--- src/rtl/cc_pkg.sv ---
// Shared definitions for the branch unit: icc flag positions, Bicc condition
// codes and the delay-slot sequencer states.
package cc_pkg;

    localparam int N_BIT = 3;
    localparam int Z_BIT = 2;
    localparam int V_BIT = 1;
    localparam int C_BIT = 0;

    localparam logic [3:0] COND_BN   = 4'b0000;
    localparam logic [3:0] COND_BE   = 4'b0001;
    localparam logic [3:0] COND_BLE  = 4'b0010;
    localparam logic [3:0] COND_BL   = 4'b0011;
    localparam logic [3:0] COND_BLEU = 4'b0100;
    localparam logic [3:0] COND_BCS  = 4'b0101;
    localparam logic [3:0] COND_BNEG = 4'b0110;
    localparam logic [3:0] COND_BVS  = 4'b0111;
    localparam logic [3:0] COND_BA   = 4'b1000;
    localparam logic [3:0] COND_BNE  = 4'b1001;
    localparam logic [3:0] COND_BG   = 4'b1010;
    localparam logic [3:0] COND_BGE  = 4'b1011;
    localparam logic [3:0] COND_BGU  = 4'b1100;
    localparam logic [3:0] COND_BCC  = 4'b1101;
    localparam logic [3:0] COND_BPOS = 4'b1110;
    localparam logic [3:0] COND_BVC  = 4'b1111;

    typedef enum logic {
        IDLE = 1'b0,
        SLOT = 1'b1
    } cc_state_e;

endpackage

--- src/rtl/cc_cond_eval.sv ---
// Combinational Bicc/Ticc condition evaluator: cond field plus {N,Z,V,C}
// gives taken. The upper cond bit inverts the base test.
module cc_cond_eval
    import cc_pkg::*;
(
    input  logic [3:0] cond,
    input  logic [3:0] nzvc,
    output logic       taken
);

    logic n_s;
    logic z_s;
    logic v_s;
    logic c_s;
    logic base_s;

    assign n_s = nzvc[N_BIT];
    assign z_s = nzvc[Z_BIT];
    assign v_s = nzvc[V_BIT];
    assign c_s = nzvc[C_BIT];

    // Base condition selected by the low three cond bits.
    always_comb begin
        base_s = 1'b0;
        case (cond[2:0])
            3'b000:  base_s = 1'b0;
            3'b001:  base_s = z_s;
            3'b010:  base_s = z_s | (n_s ^ v_s);
            3'b011:  base_s = n_s ^ v_s;
            3'b100:  base_s = c_s | z_s;
            3'b101:  base_s = c_s;
            3'b110:  base_s = n_s;
            3'b111:  base_s = v_s;
            default: base_s = 1'b0;
        endcase
    end

    assign taken = base_s ^ cond[3];

endmodule

--- src/rtl/cc_branch_unit.sv ---
// Integer condition codes, Bicc evaluation and delay-slot sequencing with a
// one-cycle fetch redirect. Option CC_BYPASS_EN forwards flags_in to the
// condition when a cc write coincides with a branch.
module cc_branch_unit
    import cc_pkg::*;
#(
    parameter int ADDR_W = 32
) (
    input  logic              clk,
    input  logic              rst_n,
    input  logic [3:0]        flags_in,
    input  logic              cc_we,
    input  logic              br_valid,
    output logic              br_ready,
    input  logic [3:0]        br_cond,
    input  logic              br_annul,
    input  logic [ADDR_W-1:0] br_target,
    input  logic              slot_valid,
    output logic              slot_annul,
    output logic              redirect,
    output logic [ADDR_W-1:0] redirect_pc,
    output logic [3:0]        icc
);

    cc_state_e         state_q, state_d;
    logic              taken_q, taken_d;
    logic              annul_q, annul_d;
    logic [ADDR_W-1:0] target_q, target_d;
    logic [3:0]        icc_q, icc_d;
    logic              redirect_q, redirect_d;
    logic [ADDR_W-1:0] redirect_pc_q, redirect_pc_d;

    logic [3:0]        eval_nzvc_s;
    logic              taken_s;
    logic              cc_squash_s;

`ifdef CC_BYPASS_EN
    assign eval_nzvc_s = (cc_we && br_valid && (state_q == IDLE)) ? flags_in : icc_q;
`else
    assign eval_nzvc_s = icc_q;
`endif

    cc_cond_eval u_cond_eval (
        .cond  (br_cond),
        .nzvc  (eval_nzvc_s),
        .taken (taken_s)
    );

    // A squashed delay-slot instruction must not touch icc.
    assign cc_squash_s = (state_q == SLOT) && annul_q && slot_valid;

    // Next-state for the slot sequencer, latched branch info, redirect and icc.
    always_comb begin
        state_d       = state_q;
        taken_d       = taken_q;
        annul_d       = annul_q;
        target_d      = target_q;
        icc_d         = icc_q;
        redirect_d    = 1'b0;
        redirect_pc_d = redirect_pc_q;

        case (state_q)
            IDLE: begin
                if (br_valid) begin
                    taken_d  = taken_s;
                    annul_d  = br_annul & (~taken_s | (br_cond == COND_BA));
                    target_d = br_target;
                    state_d  = SLOT;
                end else begin
                    state_d  = IDLE;
                end
            end
            SLOT: begin
                if (slot_valid) begin
                    state_d = IDLE;
                    if (taken_q) begin
                        redirect_d    = 1'b1;
                        redirect_pc_d = target_q;
                    end else begin
                        redirect_d    = 1'b0;
                    end
                end else begin
                    state_d = SLOT;
                end
            end
            default: state_d = IDLE;
        endcase

        if (cc_we && !cc_squash_s) begin
            icc_d = flags_in;
        end else begin
            icc_d = icc_q;
        end
    end

    // State and datapath registers.
    always_ff @(posedge clk or negedge rst_n) begin
        if (!rst_n) begin
            state_q       <= IDLE;
            taken_q       <= 1'b0;
            annul_q       <= 1'b0;
            target_q      <= {ADDR_W{1'b0}};
            icc_q         <= 4'b0000;
            redirect_q    <= 1'b0;
            redirect_pc_q <= {ADDR_W{1'b0}};
        end else begin
            state_q       <= state_d;
            taken_q       <= taken_d;
            annul_q       <= annul_d;
            target_q      <= target_d;
            icc_q         <= icc_d;
            redirect_q    <= redirect_d;
            redirect_pc_q <= redirect_pc_d;
        end
    end

    assign br_ready    = (state_q == IDLE);
    assign slot_annul  = (state_q == SLOT) && annul_q;
    assign redirect    = redirect_q;
    assign redirect_pc = redirect_pc_q;
    assign icc         = icc_q;

endmodule

--- config.mk ---
export PLATFORM = asap7
export DESIGN_NAME = cc_branch_unit
export DESIGN_NICKNAME = d
export VERILOG_FILES = /design/src/rtl/cc_pkg.sv /design/src/rtl/cc_cond_eval.sv /design/src/rtl/cc_branch_unit.sv
export SDC_FILE = /design/constraint.sdc
export NUM_CORES = 1
export LEC_CHECK = 0
export BUFFER_PORTS_ARGS = -buffer_cell BUFx2_ASAP7_75t_R
export CORE_ASPECT_RATIO = 1.5
export CORE_MARGIN = 1
export CORE_UTILIZATION = 35
export CORNER = BC
export DETAILED_ROUTE_END_ITERATION = 6
export PLACE_DENSITY = 0.58
export SYNTH_ARGS = -nofsm -noshare
export SYNTH_HDL_FRONTEND = slang
export SYNTH_SLANG_ARGS = --single-unit
--- constraint.sdc ---
# times in ps, capacitances in fF
create_clock -name clk -period 231 [get_ports clk]
set_clock_uncertainty 5 [all_clocks]
set_input_delay 69.3 -clock clk [delete_from_list [all_inputs] [get_ports clk]]
set_output_delay 69.3 -clock clk [all_outputs]
set_load 1 [all_outputs]
# == Word-level counts from Yosys, hierarchy flattened ==
# Cells that the tools add are included.
# word_totals
register_bits,72
latch_bits,0
ram_bits,0
rom_bits,0
in_bits,46
output_inout_bits,39
memories,0
# op_classes
n_addsub,0
mul,0
div,0
n_lt_le_gt_ge,0
n_eq_ne,8
shifts,0
n_mux,7
bitwise,8
n_reduce_logical,7
# ops
operator,n
== test 3 bit (second input constant),4
one-hot mux 1 bit (8 select lines),1
== test 3 x 2 -> 1 bit (second input constant),2
2-to-1 mux 1 bit,5
== test 4 bit (second input constant),1
== test 3 x 1 -> 1 bit (second input constant),1
logical AND 1 bit,3
logical NOT 3 bit,1
bitwise OR 1 bit,3
AND reduction 3 bit,1
NOT 1 bit,2
one-hot mux 1 bit (2 select lines),1
AND reduction 2 bit,1
bitwise XOR 1 bit,2
bitwise AND 1 bit,1
logical NOT 1 bit,1

# == Longest topological paths before layout ==
# Gate-level depths: netlist (run 1).
# depth
depth_word,7
mapped_depth,7

# == Modules after synthesis ==
# From an unflattened synthesis (run 1), not the netlist that was laid out.
# hier_totals
hier_cells,303
area_unflattened_um2,48.376
# by_module_without_submodules
module,n_inst,cells_per_inst,area_each_um2,seq_area_each_um2
cc_branch_unit,1,287,46.860,27.294
cc_cond_eval,1,16,1.516,0.000

# == Worst setup path after synthesis (run 1) ==
# Ideal clock, no wire load.
# synth_path
path_kind,in2reg
from,in slot_valid
to,"reg redirect_pc_q[10], in the netlist redirect_pc[10]"
setup_time_ps,14.6
t_arrival_ps,152.0
required_ps,211.4
setup_slack_ps,59.3
stages,6
path_buffers,2
path_cell_list,NAND2x1 -> NOR2x1 -> BUFx6f -> BUFx12f -> NAND2x1 -> OA21x2
# synth_via
elab_chain_len,1
# synth_rtl
element,line,text
"start, declared",cc_branch_unit.sv:18,"input logic slot_valid,"
AND reduction 3 bit (no line),-,
"end signal, assigned",cc_branch_unit.sv:105,redirect_pc_q <= {ADDR_W{1'b0}};
"end signal, assigned",cc_branch_unit.sv:113,redirect_pc_q <= redirect_pc_d;
"end, declared",cc_branch_unit.sv:31,"logic [ADDR_W-1:0] redirect_pc_q, redirect_pc_d;"
# No other way between the ends.
# A chain may end at the register's enable or synchronous reset.

# == Worst setup path after layout (run 1) ==
# layout_path
from,reg state_q
to,out slot_annul
# layout_via
elab_chain_len,1
# layout_rtl
element,line,text
"start, declared",cc_branch_unit.sv:25,"cc_state_e state_q, state_d;"
"start signal, assigned",cc_branch_unit.sv:107,state_q <= state_d;
logical AND 1 bit,cc_branch_unit.sv:118,assign slot_annul = (state_q == SLOT) && annul_q;
"end, declared",cc_branch_unit.sv:19,"output logic slot_annul,"
# No other way between the ends.

==> flow_summary.rst, run 1 <==
.. list-table::
   :header-rows: 1

   * - Metric
     - Value
   * - Footprint of the multi-input gates
     - 15.6 um^2
   * - Post-synth cell types
     - 23
   * - Master of the slowest instance on the critical path
     - DFFASRHQNx1_ASAP7_75t_R
   * - Combinational power share
     - 34.3%
   * - Worst IR drop on VDD
     - 5.97 mV
   * - I/O pin count
     - 85
   * - Max Fclk
     - 4.82 GHz
   * - Sw Ratio
     - 31.0%
   * - Filler instances
     - 733
   * - Most common cell in the netlist
     - DFFASRHQNx1_ASAP7_75t_R
   * - Post-synthesis share of cell area spent on and, or, nand and nor gates
     - 15.5%
   * - Status
     - finished clean
   * - CP peak stage delay
     - 56 ps
   * - List of most frequent post-synthesis cells
     - DFFASRHQNx1_ASAP7_75t_R (72), NOR2x1_ASAP7_75t_R (39), AO21x1_ASAP7_75t_R (38), INVx1_ASAP7_75t_R (38), OA21x2_ASAP7_75t_R (38)
   * - Worst max-slew margin expressed relative to the limit
     - 71.9%
   * - GRT overflow
     - 0
   * - Post-cts hold buffer count
     - 0
   * - Final hold viol count
     - 0
   * - Dominant combinational cell family by area after synthesis
     - compound AO/OA/AOI/OAI gates
   * - TritonCTS clock tree
     - done
   * - Maximum count of clock buffers along a single path
     - 2
   * - Die width
     - 11.4 um
   * - Worst Tran Pin Value
     - 90.0 ps
   * - Required time of the critical path
     - 157 ps
   * - HPWL after DPL
     - 622 um
   * - Mapped Area
     - 46.2 um^2
   * - Crit. End Element
     - primary output
   * - Cell depth of the worst flop-to-flop path
     - 6
   * - Accumulated negative setup slack
     - 0 ps
   * - Total Die Area
     - 183 um^2
   * - Buffers & Inverters on Critical Path
     - 1
   * - Global routing usage summed across all routing layers
     - 6.06%
   * - Global placer's final weighted congestion
     - 0.501
   * - Fraction of final layout cells sized beyond drive strength 1
     - 34.0%
   * - Insertion delay to the later sink of the worst-skew pair
     - 47 ps
   * - Data arrival time of the worst path
     - 133 ps
   * - Root buf cell
     - BUFx4_ASAP7_75t_R
   * - Largest net degree at the start of global routing
     - 40
   * - Share of the synthesized area in the top cell type
     - 59.0%
   * - Vias in the first global route
     - 2970
   * - XOR/XNOR share of the synthesized area
     - 0.378%
   * - Async SR Flop Fraction
     - 100%
   * - Dominant cells by area after synthesis
     - DFFASRHQNx1_ASAP7_75t_R (59%), OA21x2_ASAP7_75t_R (8.4%), NOR2x1_ASAP7_75t_R (7.4%)
   * - Per-instance average area after synthesis
     - 0.158 um^2
   * - Die height
     - 16.1 um
   * - Syn-to-layout area delta
     - 28.8%
   * - Antenna viol nets, final
     - 0
   * - CP Depth
     - 2
   * - Power density cells
     - 28300 mW/mm^2
   * - Most used flip-flop cell after synthesis
     - DFFASRHQNx1_ASAP7_75t_R
   * - Part of the Yosys area used for sequential elements
     - 59.0%
   * - Post-CTS setup repair buffer count
     - 0
   * - Standard-cell rows
     - 51
   * - Routed WL
     - 848 um
   * - Start-to-end type of the worst setup path
     - reg2out
   * - Adder-cell area share of the yosys netlist
     - 0%
   * - Starting DRC count in detailed routing
     - 67
   * - Total of max-cap violations
     - 0
   * - Starting utilization of the core area
     - 35.9%
   * - Via count of the routed design
     - 2944
   * - Deepest level of the CTS H-tree
     - 3
   * - Area inside the core boundary
     - 129 um^2
   * - Reported net switching power
     - 522 uW
   * - Clock share of power
     - 20.3%
   * - Final Total Pwr
     - 1680 uW
   * - Sequential power share
     - 45.4%
   * - Count of endpoints failing setup in the final report
     - 0
   * - Count of pins over their slew limit
     - 0
   * - Nets@finish
     - 497
   * - Ant diodes
     - 0
   * - CTS resizes
     - 0
   * - Cell depth of the worst min-delay path
     - 2
   * - First-pass DRT Iterations
     - 3
   * - Cell-internal power
     - 1160 uW
   * - Fin crit share
     - 89.8%
   * - Synthesized flop and latch total
     - 72
   * - Area taken by flip-flops and latches
     - 27.3 um^2
   * - Global-route wire length before repair
     - 1380 um
   * - Clock-pin slew reported for the worst setup and hold paths after clock tree synthesis
     - 19 ps
   * - Warnings, synthesis
     - 1
   * - Routed wirelength normalized by instance count
     - 1.52 um
   * - Type of the worst min-delay path
     - in2reg
   * - Setup repair after global routing missed its margin
     - no
   * - Sinks on Clock Net
     - 72
   * - Final Critical Period
     - 207 ps
   * - CP top delay family
     - flip-flops
   * - Post-route DRC
     - 0
   * - CP Max Fanout
     - 5
   * - Cell taking the most area after synthesis
     - DFFASRHQNx1_ASAP7_75t_R
   * - Leak Pwr
     - 0.0257 uW
   * - Share of the synthesized area in compound gates (AO/OA/AOI/OAI)
     - 17.8%
   * - Mean number of vias per cell
     - 5.28
   * - Nature of the critical path startpoint
     - flip-flop
   * - Count of buffers inserted at the top-level ports
     - 84
   * - Syn Inst Count
     - 292
   * - Crit path cell chain
     - NOR2x1 > BUFx2
   * - Clock buffers created by TritonCTS
     - 9
[cell type report]
type	count	area share, %
clock buffers	12	2.52
flip-flops and latches	72	45.8
well taps	102	5.00
tie cells	72	5.29
repair buffers	91	11.6
multi-input cells	165	26.2
clock inverters	4	0.514
inverters	40	2.99
[path summary, 6_finish.rpt]
kind                                from             end  slack [ps]
max in group asynchronous          rst_n    target_q[26]         133
setup reg to reg                 state_q  redirect_pc[8]          33
setup / recovery                 state_q      slot_annul          24
hold reg to reg              target_q[7]  redirect_pc[7]          42
min in group asynchronous          rst_n          icc[2]          28
hold / removal             br_target[19]    target_q[19]          27
[stage by stage]
step / hold slack (ps) / cell area, um^2 / setup WS, ps / instances / util, %
6_report: 27.2 / 59.5 / 23.6 / 558 / 46.3
5_1_grt: 24.2 / 59.5 / 17.3 / 558 / 46.3
4_1_cts: 26.2 / 59.5 / 21.5 / 558 / 46.3
3_5_place_dp: 43.9 / 57.7 / 33.0 / 542 / 44.9
3_3_place_gp: 44.0 / 57.7 / 34.0 / 542 / 44.9
2_1_floorplan: 43.0 / 49.3 / 59.3 / 363 / -
[layer usage]
layer  GRT usage [%]  wire length (um)
M3              12.0               417
M4              2.71                68
M2              11.9               303
M7                 0                 0
M6                 0                 0
M5              3.18                58
[kinds of logic (layout without fill, tap and decap cells)]
| logic type | Yosys count | in the layout |
|---|---|---|
| AO/OA/AOI/OAI | 82 | 82 |
| AND/OR/NAND/NOR | 82 | 82 |
| flip-flops | 72 | 72 |
| buffers and inverters | 54 | 147 |
| other | 1 | 72 |
| XOR/XNOR | 1 | 1 |
[flip-flops by register name, summed over array words and instances (netlist names)]
signal / count
redirect_pc: 32
target_q: 32
icc: 4
annul_q: 1
redirect: 1
state_q: 1
taken_q: 1
[worst register-to-register path: cells and delay by family (launching register included)]
kind	cells	stage delay, ps
and+or+nand+nor	3	75
DFF	1	56
buffers and inverters	2	30
AOI/OAI and AO/OA	1	18
[placed cells by master, fill, tap and decap left out, drive strengths merged]
cell,instances
OA221,1
AO21,38
TIEHI,72
AND2,4
DFFASRHQN,72
INV,44
OR3,1
AOI21,1
OA21,38
NOR2,39
BUF,103
XNOR2,1
AO32,1
AOI211,1
AO211,1
OAI22,1
NAND2,37
OR2,1
[power by group through the flow]
stage               logic, uW  registers [uW]  clock network [uW]
finish                    577             764                 342
global route              611             772                 363
CTS                       586             766                 349
detailed placement        581             778                   0
global placement          578             776                   0
floorplan                 406             768                   0
(Power assumes the default switching activity.)
==> run 2, diff against run 1 <==
BUFFER_PORTS_ARGS = -buffer_cell BUFx3_ASAP7_75t_R   (was -buffer_cell BUFx2_ASAP7_75t_R)
==> run 2 against run 1 <==
  * Count of clock-buffer cells in the layout up 3
  * Sequential cell count unchanged
  * Highest routed layer unchanged
  * Design area up 3.0%
  * Critical path type unchanged
  * Total power up 5.1%
==> flow_summary.rst, run 2 (synthesized netlist as in run 1, its figures left out) <==
.. list-table::
   :header-rows: 1

   * - Metric
     - Value
   * - Final WS setup
     - 23.9 ps (was 23.6 ps)
   * - Root buf cell
     - BUFx4_ASAP7_75t_R (unchanged)
   * - CP top delay family
     - flip-flops (unchanged)
   * - Top metal layer carrying routed signals
     - M5 (unchanged)
   * - Vias in the first global route
     - 2892 (was 2970)
   * - Total Die Area
     - 183 um^2 (unchanged)
   * - GRT overflow
     - 0 (unchanged)
   * - Global placer's final weighted congestion
     - 0.517 (was 0.501)
   * - Crit path cell chain
     - NOR2x1 > BUFx3 (was NOR2x1 > BUFx2)
   * - Starting utilization of the core area
     - 35.9% (unchanged)
   * - Accumulated negative setup slack
     - 0 ps (unchanged)
   * - Type of the worst min-delay path
     - in2async (was in2reg)
   * - Deepest level of the CTS H-tree
     - 3 (unchanged)
   * - I/O pin count
     - 85 (unchanged)
   * - Required time of the critical path
     - 157 ps (about the same)
   * - Post-route DRC
     - 0 (unchanged)
   * - Count of pins over their slew limit
     - 0 (unchanged)
   * - Buffers & Inverters on Critical Path
     - 1 (unchanged)
   * - Routed wirelength normalized by instance count
     - 1.50 um (was 1.52 um)
   * - Max Fclk
     - 4.83 GHz (was 4.82 GHz)
   * - TritonCTS clock tree
     - done (unchanged)
   * - Count of endpoints failing setup in the final report
     - 0 (unchanged)
   * - Leak Pwr
     - 0.0283 uW (was 0.0257 uW)
   * - Global routing usage summed across all routing layers
     - 5.90% (was 6.06%)
   * - Die height
     - 16.1 um (unchanged)
   * - Reg2reg setup slack
     - 28 ps (was 33 ps)
   * - Start-to-end type of the worst setup path
     - reg2out (unchanged)
   * - Total of max-cap violations
     - 0 (unchanged)
   * - Antenna viol nets, final
     - 0 (unchanged)
   * - Count of buffers inserted at the top-level ports
     - 84 (unchanged)
   * - Power density cells
     - 28800 mW/mm^2 (was 28300 mW/mm^2)
   * - CP Max Fanout
     - 5 (unchanged)
   * - CP peak stage delay
     - 57 ps (was 56 ps)
   * - Sinks on Clock Net
     - 72 (unchanged)
   * - Post-cts hold buffer count
     - 0 (unchanged)
   * - Die width
     - 11.4 um (unchanged)
   * - Global-route wire length before repair
     - 1360 um (was 1380 um)
   * - Nature of the critical path startpoint
     - flip-flop (unchanged)
   * - Wire length on M4
     - 72 um (was 68 um)
   * - Setup repair after global routing missed its margin
     - no (unchanged)
   * - CTS resizes
     - 0 (unchanged)
   * - Worst IR drop on VDD
     - 6.51 mV (was 5.97 mV)
   * - Clock buffers created by TritonCTS
     - 9 (unchanged)
   * - Clock-pin slew reported for the worst setup and hold paths after clock tree synthesis
     - 17 ps (was 19 ps)
   * - Worst max-slew margin expressed relative to the limit
     - 74.5% (was 71.9%)
   * - Insertion delay to the later sink of the worst-skew pair
     - 46 ps (was 47 ps)
   * - Fin crit share
     - 89.6% (was 89.8%)
   * - Syn-to-layout area delta
     - 32.7% (was 28.8%)
   * - Sum of M3 wire segment lengths after detailed routing
     - 418 um (was 417 um)
   * - Final hold viol count
     - 0 (unchanged)
   * - Fin area
     - 61.3 um^2 (was 59.5 um^2)
   * - Ant diodes
     - 0 (unchanged)
   * - Maximum count of clock buffers along a single path
     - 2 (unchanged)
   * - Placement Setup Slack
     - 28.5 ps (was 33.0 ps)
   * - Final Critical Period
     - 207 ps (about the same)
   * - Standard cell area after detailed placement
     - 59.3 um^2 (was 57.7 um^2)
   * - Crit. End Element
     - primary output (unchanged)
   * - Worst Tran Pin Value
     - 81.6 ps (was 90.0 ps)
   * - First-pass DRT Iterations
     - 2 (was 3)
   * - Standard-cell rows
     - 51 (unchanged)
   * - Status
     - finished clean (unchanged)
   * - Largest net degree at the start of global routing
     - 35 (was 40)
   * - Starting DRC count in detailed routing
     - 67 (unchanged)
   * - Via count of the routed design
     - 2971 (was 2944)
   * - Post-CTS setup repair buffer count
     - 0 (unchanged)
   * - M2 layer wirelength in the final routing
     - 293 um (was 303 um)
   * - Routed WL
     - 835 um (was 848 um)
   * - HPWL after DPL
     - 622 um (about the same)
   * - Nets@finish
     - 496 (was 497)
   * - Highest-count cells in the layout ignoring fill and taps
     - BUFx3_ASAP7_75t_R (84), DFFASRHQNx1_ASAP7_75t_R (72), TIEHIx1_ASAP7_75t_R (72) (was BUFx2_ASAP7_75t_R (84), DFFASRHQNx1_ASAP7_75t_R (72), TIEHIx1_ASAP7_75t_R (72))
   * - Commonest non-fill, non-tap cell in the layout
     - BUFx3_ASAP7_75t_R (was BUFx2_ASAP7_75t_R)
   * - Mean number of vias per cell
     - 5.33 (was 5.28)
   * - Master of the slowest instance on the critical path
     - DFFASRHQNx1_ASAP7_75t_R (unchanged)
   * - Data arrival time of the worst path
     - 133 ps (about the same)
   * - Area inside the core boundary
     - 129 um^2 (unchanged)
   * - Fraction of final layout cells sized beyond drive strength 1
     - 33.8% (was 34.0%)
   * - Filler instances
     - 697 (was 733)
run 2: cell count changes in the layout (fill, tap and decap cells not counted):
cell / change
BUFx2_ASAP7_75t_R: -83
BUFx3_ASAP7_75t_R: +80
BUFx6f_ASAP7_75t_R: +2
BUFx8_ASAP7_75t_R: +2
INVx3_ASAP7_75t_R: -2
BUFx24_ASAP7_75t_R: +1
INVx4_ASAP7_75t_R: -1
run 2: worst paths after layout:
kind	endpoint	depth (start not counted)	start
worst min-delay path	icc[2]	1	rst_n
worst max register to register	redirect_pc[8]	6	state_q
worst min register to register	redirect_pc[10]	2	target_q[10]
worst max-delay path	slot_annul	2	state_q
min in group clk	target_q[30]	2	br_target[30]
max in group asynchronous	redirect_pc[23]	2	rst_n
run 2: cell type report:
cell class | instances | area, um^2 | share of cell area, %
Timing Repair Buffer | 90 | 8.51 | 13.9
Clock inverter | 1 | 0.0729 | 0.119
Multi-Input combinational cell | 165 | 15.6 | 25.5
Sequential cell | 72 | 27.3 | 44.5
Clock buffer | 15 | 1.92 | 3.14
Tap cell | 102 | 2.97 | 4.85
Tie cell | 72 | 3.15 | 5.13
Inverter | 40 | 1.78 | 2.90
run 2: report_power, final:
group	leakage [uW]	switching [uW]	internal, uW
Combinational	0.0181	270	369
Clock	0.00161	159	207
Sequential	0.00852	86.9	677
Total	0.0283	515	1250
run 2: metal layers:
layer | GRT usage [%] | up-vias
M1 | - | 1157
M2 | 12.2 | 1614
M3 | 11.3 | 137
M4 | 2.92 | 63
M5 | 2.83 | 0
M6 | 0 | 0
M7 | 0 | -
run 2: per-stage QoR:
step | util [%] | hold WS, ps | instances | power (uW)
global route | 47.7 | 20.6 | 557 | 1830
detailed placement | 46.1 | 44.3 | 541 | 1420
CTS | 47.7 | 24.7 | 557 | 1780
floorplan | - | 43.0 | 363 | 1170
finish | 47.7 | 22.9 | 557 | 1770
global placement | 46.1 | 43.6 | 541 | 1420
==> run 3, diff against run 2 <==
CORE_UTILIZATION = 30   (was 35)
CTS_CLUSTER_SIZE = 12   (was unset)
PLACE_DENSITY = 0.52   (was 0.58)
SLEW_MARGIN = 15   (was unset)
==> run 3 against run 2 <==
  * Sequential share of layout area increased by 0.11 points
  * First-iteration DRC count is 18% lower
  * Combinational power about the same
  * Design area fell by 0.24%
  * Largest power group unchanged
  * Largest cell class unchanged
  * Routed wire length grew 6.5%
  * Non-clock buffer count grew 4
  * Global-route usage down 0.46 points
  * Count of clock-buffer cells in the layout stayed put
  * Clock power fell by 16%
  * Sequential power barely moved
  * Via count up 0.77%
==> flow_summary.rst, run 3 (synthesized netlist as in run 1, its figures left out) <==
.. list-table::
   :header-rows: 1

   * - Metric
     - Value
   * - Status
     - finished clean (unchanged)
   * - Global routing usage summed across all routing layers
     - 5.44% (was 5.90%)
   * - Max Fclk
     - 4.82 GHz (was 4.83 GHz)
   * - CP peak stage delay
     - 57 ps (about the same)
   * - Cell depth of the worst flop-to-flop path
     - 6 (unchanged)
   * - Total of max-cap violations
     - 0 (unchanged)
   * - Final Critical Period
     - 207 ps (about the same)
   * - Mean number of vias per cell
     - 5.25 (was 5.33)
   * - Footprint of the multi-input gates
     - 15.6 um^2 (unchanged)
   * - Sw Ratio
     - 29.9% (was 29.1%)
   * - Reg2reg setup slack
     - 48 ps (was 28 ps)
   * - CP top delay family
     - flip-flops (unchanged)
   * - Power density cells
     - 27900 mW/mm^2 (was 28800 mW/mm^2)
   * - Maximum count of clock buffers along a single path
     - 2 (unchanged)
   * - HPWL after DPL
     - 667 um (was 622 um)
   * - Accumulated negative setup slack
     - 0 ps (unchanged)
   * - Die height
     - 17.2 um (was 16.1 um)
   * - Setup repair after global routing missed its margin
     - no (unchanged)
   * - Final WS setup
     - 23.7 ps (was 23.9 ps)
   * - Commonest non-fill, non-tap cell in the layout
     - BUFx3_ASAP7_75t_R (unchanged)
   * - Ant diodes
     - 0 (unchanged)
   * - GRT overflow
     - 0 (unchanged)
   * - Root buf cell
     - BUFx4_ASAP7_75t_R (unchanged)
   * - Worst Tran Pin Value
     - 119 ps (was 81.6 ps)
   * - Crit path from
     - state_q (unchanged)
   * - Die width
     - 12.1 um (was 11.4 um)
   * - Type of the worst min-delay path
     - in2async (unchanged)
   * - Start-to-end type of the worst setup path
     - reg2out (unchanged)
   * - Clock share of power
     - 17.9% (was 20.7%)
   * - Required time of the critical path
     - 157 ps (about the same)
   * - Data arrival time of the worst path
     - 133 ps (about the same)
   * - Sinks on Clock Net
     - 72 (unchanged)
   * - Placement Setup Slack
     - 36.5 ps (was 28.5 ps)
   * - Crit. End Element
     - primary output (unchanged)
   * - Deepest level of the CTS H-tree
     - 3 (unchanged)
   * - Insertion delay to the later sink of the worst-skew pair
     - 46 ps (about the same)
   * - Critical R2R Launch
     - state_q (unchanged)
   * - Largest net degree at the start of global routing
     - 37 (was 35)
   * - Nature of the critical path startpoint
     - flip-flop (unchanged)
   * - Count of pins over their slew limit
     - 0 (unchanged)
   * - Sequential power share
     - 44.8% (was 43.2%)
   * - Count of buffers inserted at the top-level ports
     - 84 (unchanged)
   * - CTS resizes
     - 0 (unchanged)
   * - Fraction of final layout cells sized beyond drive strength 1
     - 34.3% (was 33.8%)
   * - Starting utilization of the core area
     - 30.3% (was 35.9%)
   * - Total Die Area
     - 209 um^2 (was 183 um^2)
   * - Cell-internal power
     - 1200 uW (was 1250 uW)
   * - Via count of the routed design
     - 2994 (was 2971)
   * - Global-route wire length before repair
     - 1440 um (was 1360 um)
   * - Worst IR drop on VDD
     - 6.70 mV (was 6.51 mV)
   * - Filler instances
     - 810 (was 697)
   * - Count of endpoints failing setup in the final report
     - 0 (unchanged)
   * - Post-cts hold buffer count
     - 0 (unchanged)
   * - Starting DRC count in detailed routing
     - 55 (was 67)
   * - First-pass DRT Iterations
     - 2 (unchanged)
   * - Combinational power share
     - 37.3% (was 36.1%)
   * - Highest-count cells in the layout ignoring fill and taps
     - BUFx3_ASAP7_75t_R (89), DFFASRHQNx1_ASAP7_75t_R (72), TIEHIx1_ASAP7_75t_R (72) (was BUFx3_ASAP7_75t_R (84), DFFASRHQNx1_ASAP7_75t_R (72), TIEHIx1_ASAP7_75t_R (72))
   * - Area taken by flip-flops and latches
     - 27.3 um^2 (unchanged)
   * - Post-CTS setup repair buffer count
     - 0 (unchanged)
   * - Reported net switching power
     - 510 uW (was 515 uW)
   * - CP Max Fanout
     - 5 (unchanged)
   * - Syn-to-layout area delta
     - 32.4% (was 32.7%)
   * - Master of the slowest instance on the critical path
     - DFFASRHQNx1_ASAP7_75t_R (unchanged)
   * - Vias in the first global route
     - 2984 (was 2892)
   * - Antenna viol nets, final
     - 0 (unchanged)
   * - Clock-pin slew reported for the worst setup and hold paths after clock tree synthesis
     - 16 ps (was 17 ps)
   * - Global placer's final weighted congestion
     - 0.501 (was 0.517)
   * - Nets@finish
     - 500 (was 496)
   * - Leak Pwr
     - 0.0277 uW (was 0.0283 uW)
   * - Fin crit share
     - 89.8% (was 89.6%)
   * - Post-route DRC
     - 0 (unchanged)
   * - Final hold viol count
     - 0 (unchanged)
   * - TritonCTS clock tree
     - done (unchanged)
   * - Standard-cell rows
     - 56 (was 51)
   * - Worst r2r dst
     - redirect_pc[9] (was redirect_pc[8])
   * - Crit path cell chain
     - NOR2x1 > BUFx3 (unchanged)
   * - Area inside the core boundary
     - 153 um^2 (was 129 um^2)
   * - Routed wirelength normalized by instance count
     - 1.56 um (was 1.50 um)
   * - Worst max-slew margin expressed relative to the limit
     - 62.9% (was 74.5%)
   * - I/O pin count
     - 85 (unchanged)
   * - Buffers & Inverters on Critical Path
     - 1 (unchanged)
   * - Clock buffers created by TritonCTS
     - 9 (unchanged)
   * - Routed WL
     - 889 um (was 835 um)
## run 3: worst max path at each step
stage | end | slack [ps] | depth (start not counted)
after detailed placement | annul_q | 36 | 6
after CTS | slot_annul | 22 | 2
after global placement | annul_q | 40 | 6
after floorplan | redirect_pc[10] | 59 | 6
after global routing | slot_annul | 18 | 2
final | slot_annul | 24 | 2
## run 3: stage by stage
stage	cells	util [%]	power, uW	hold slack (ps)	cell area (um^2)
floorplan	363	-	1170	43.0	49.3
global placement	555	39.1	1420	43.9	59.6
detailed placement	555	39.1	1420	44.1	59.6
CTS	570	40.1	1720	25.6	61.2
global route	570	40.1	1770	24.5	61.2
finish	570	40.1	1710	18.3	61.2
## run 3: cell type report
| cell class | instances | area share [%] |
|---|---|---|
| sequential | 72 | 44.6 |
| multi-input combinational | 165 | 25.5 |
| timing repair buffer | 94 | 13.9 |
| tap | 112 | 5.34 |
| tie | 72 | 5.15 |
| inverter | 40 | 2.91 |
| clock buffer | 15 | 2.55 |
## run 3: power groups by stage
stage,registers [uW],clock network [uW],logic [uW]
floorplan,768,0,406
global placement,777,0,640
detailed placement,778,0,642
CTS,767,311,646
global route,774,325,674
finish,765,305,637
## run 3: routing by layer
layer / wire, um / part of all wire [%] / global-route usage [%] / vias up
M1: - / - / - / 1164
M2: 316 / 36 / 10.7 / 1638
M3: 455 / 51 / 10.9 / 127
M4: 60 / 6.7 / 2.36 / 63
M5: 56 / 6.3 / 2.76 / 2
M6: 0 / 0 / 0 / 0
M7: 0 / 0 / 0 / -
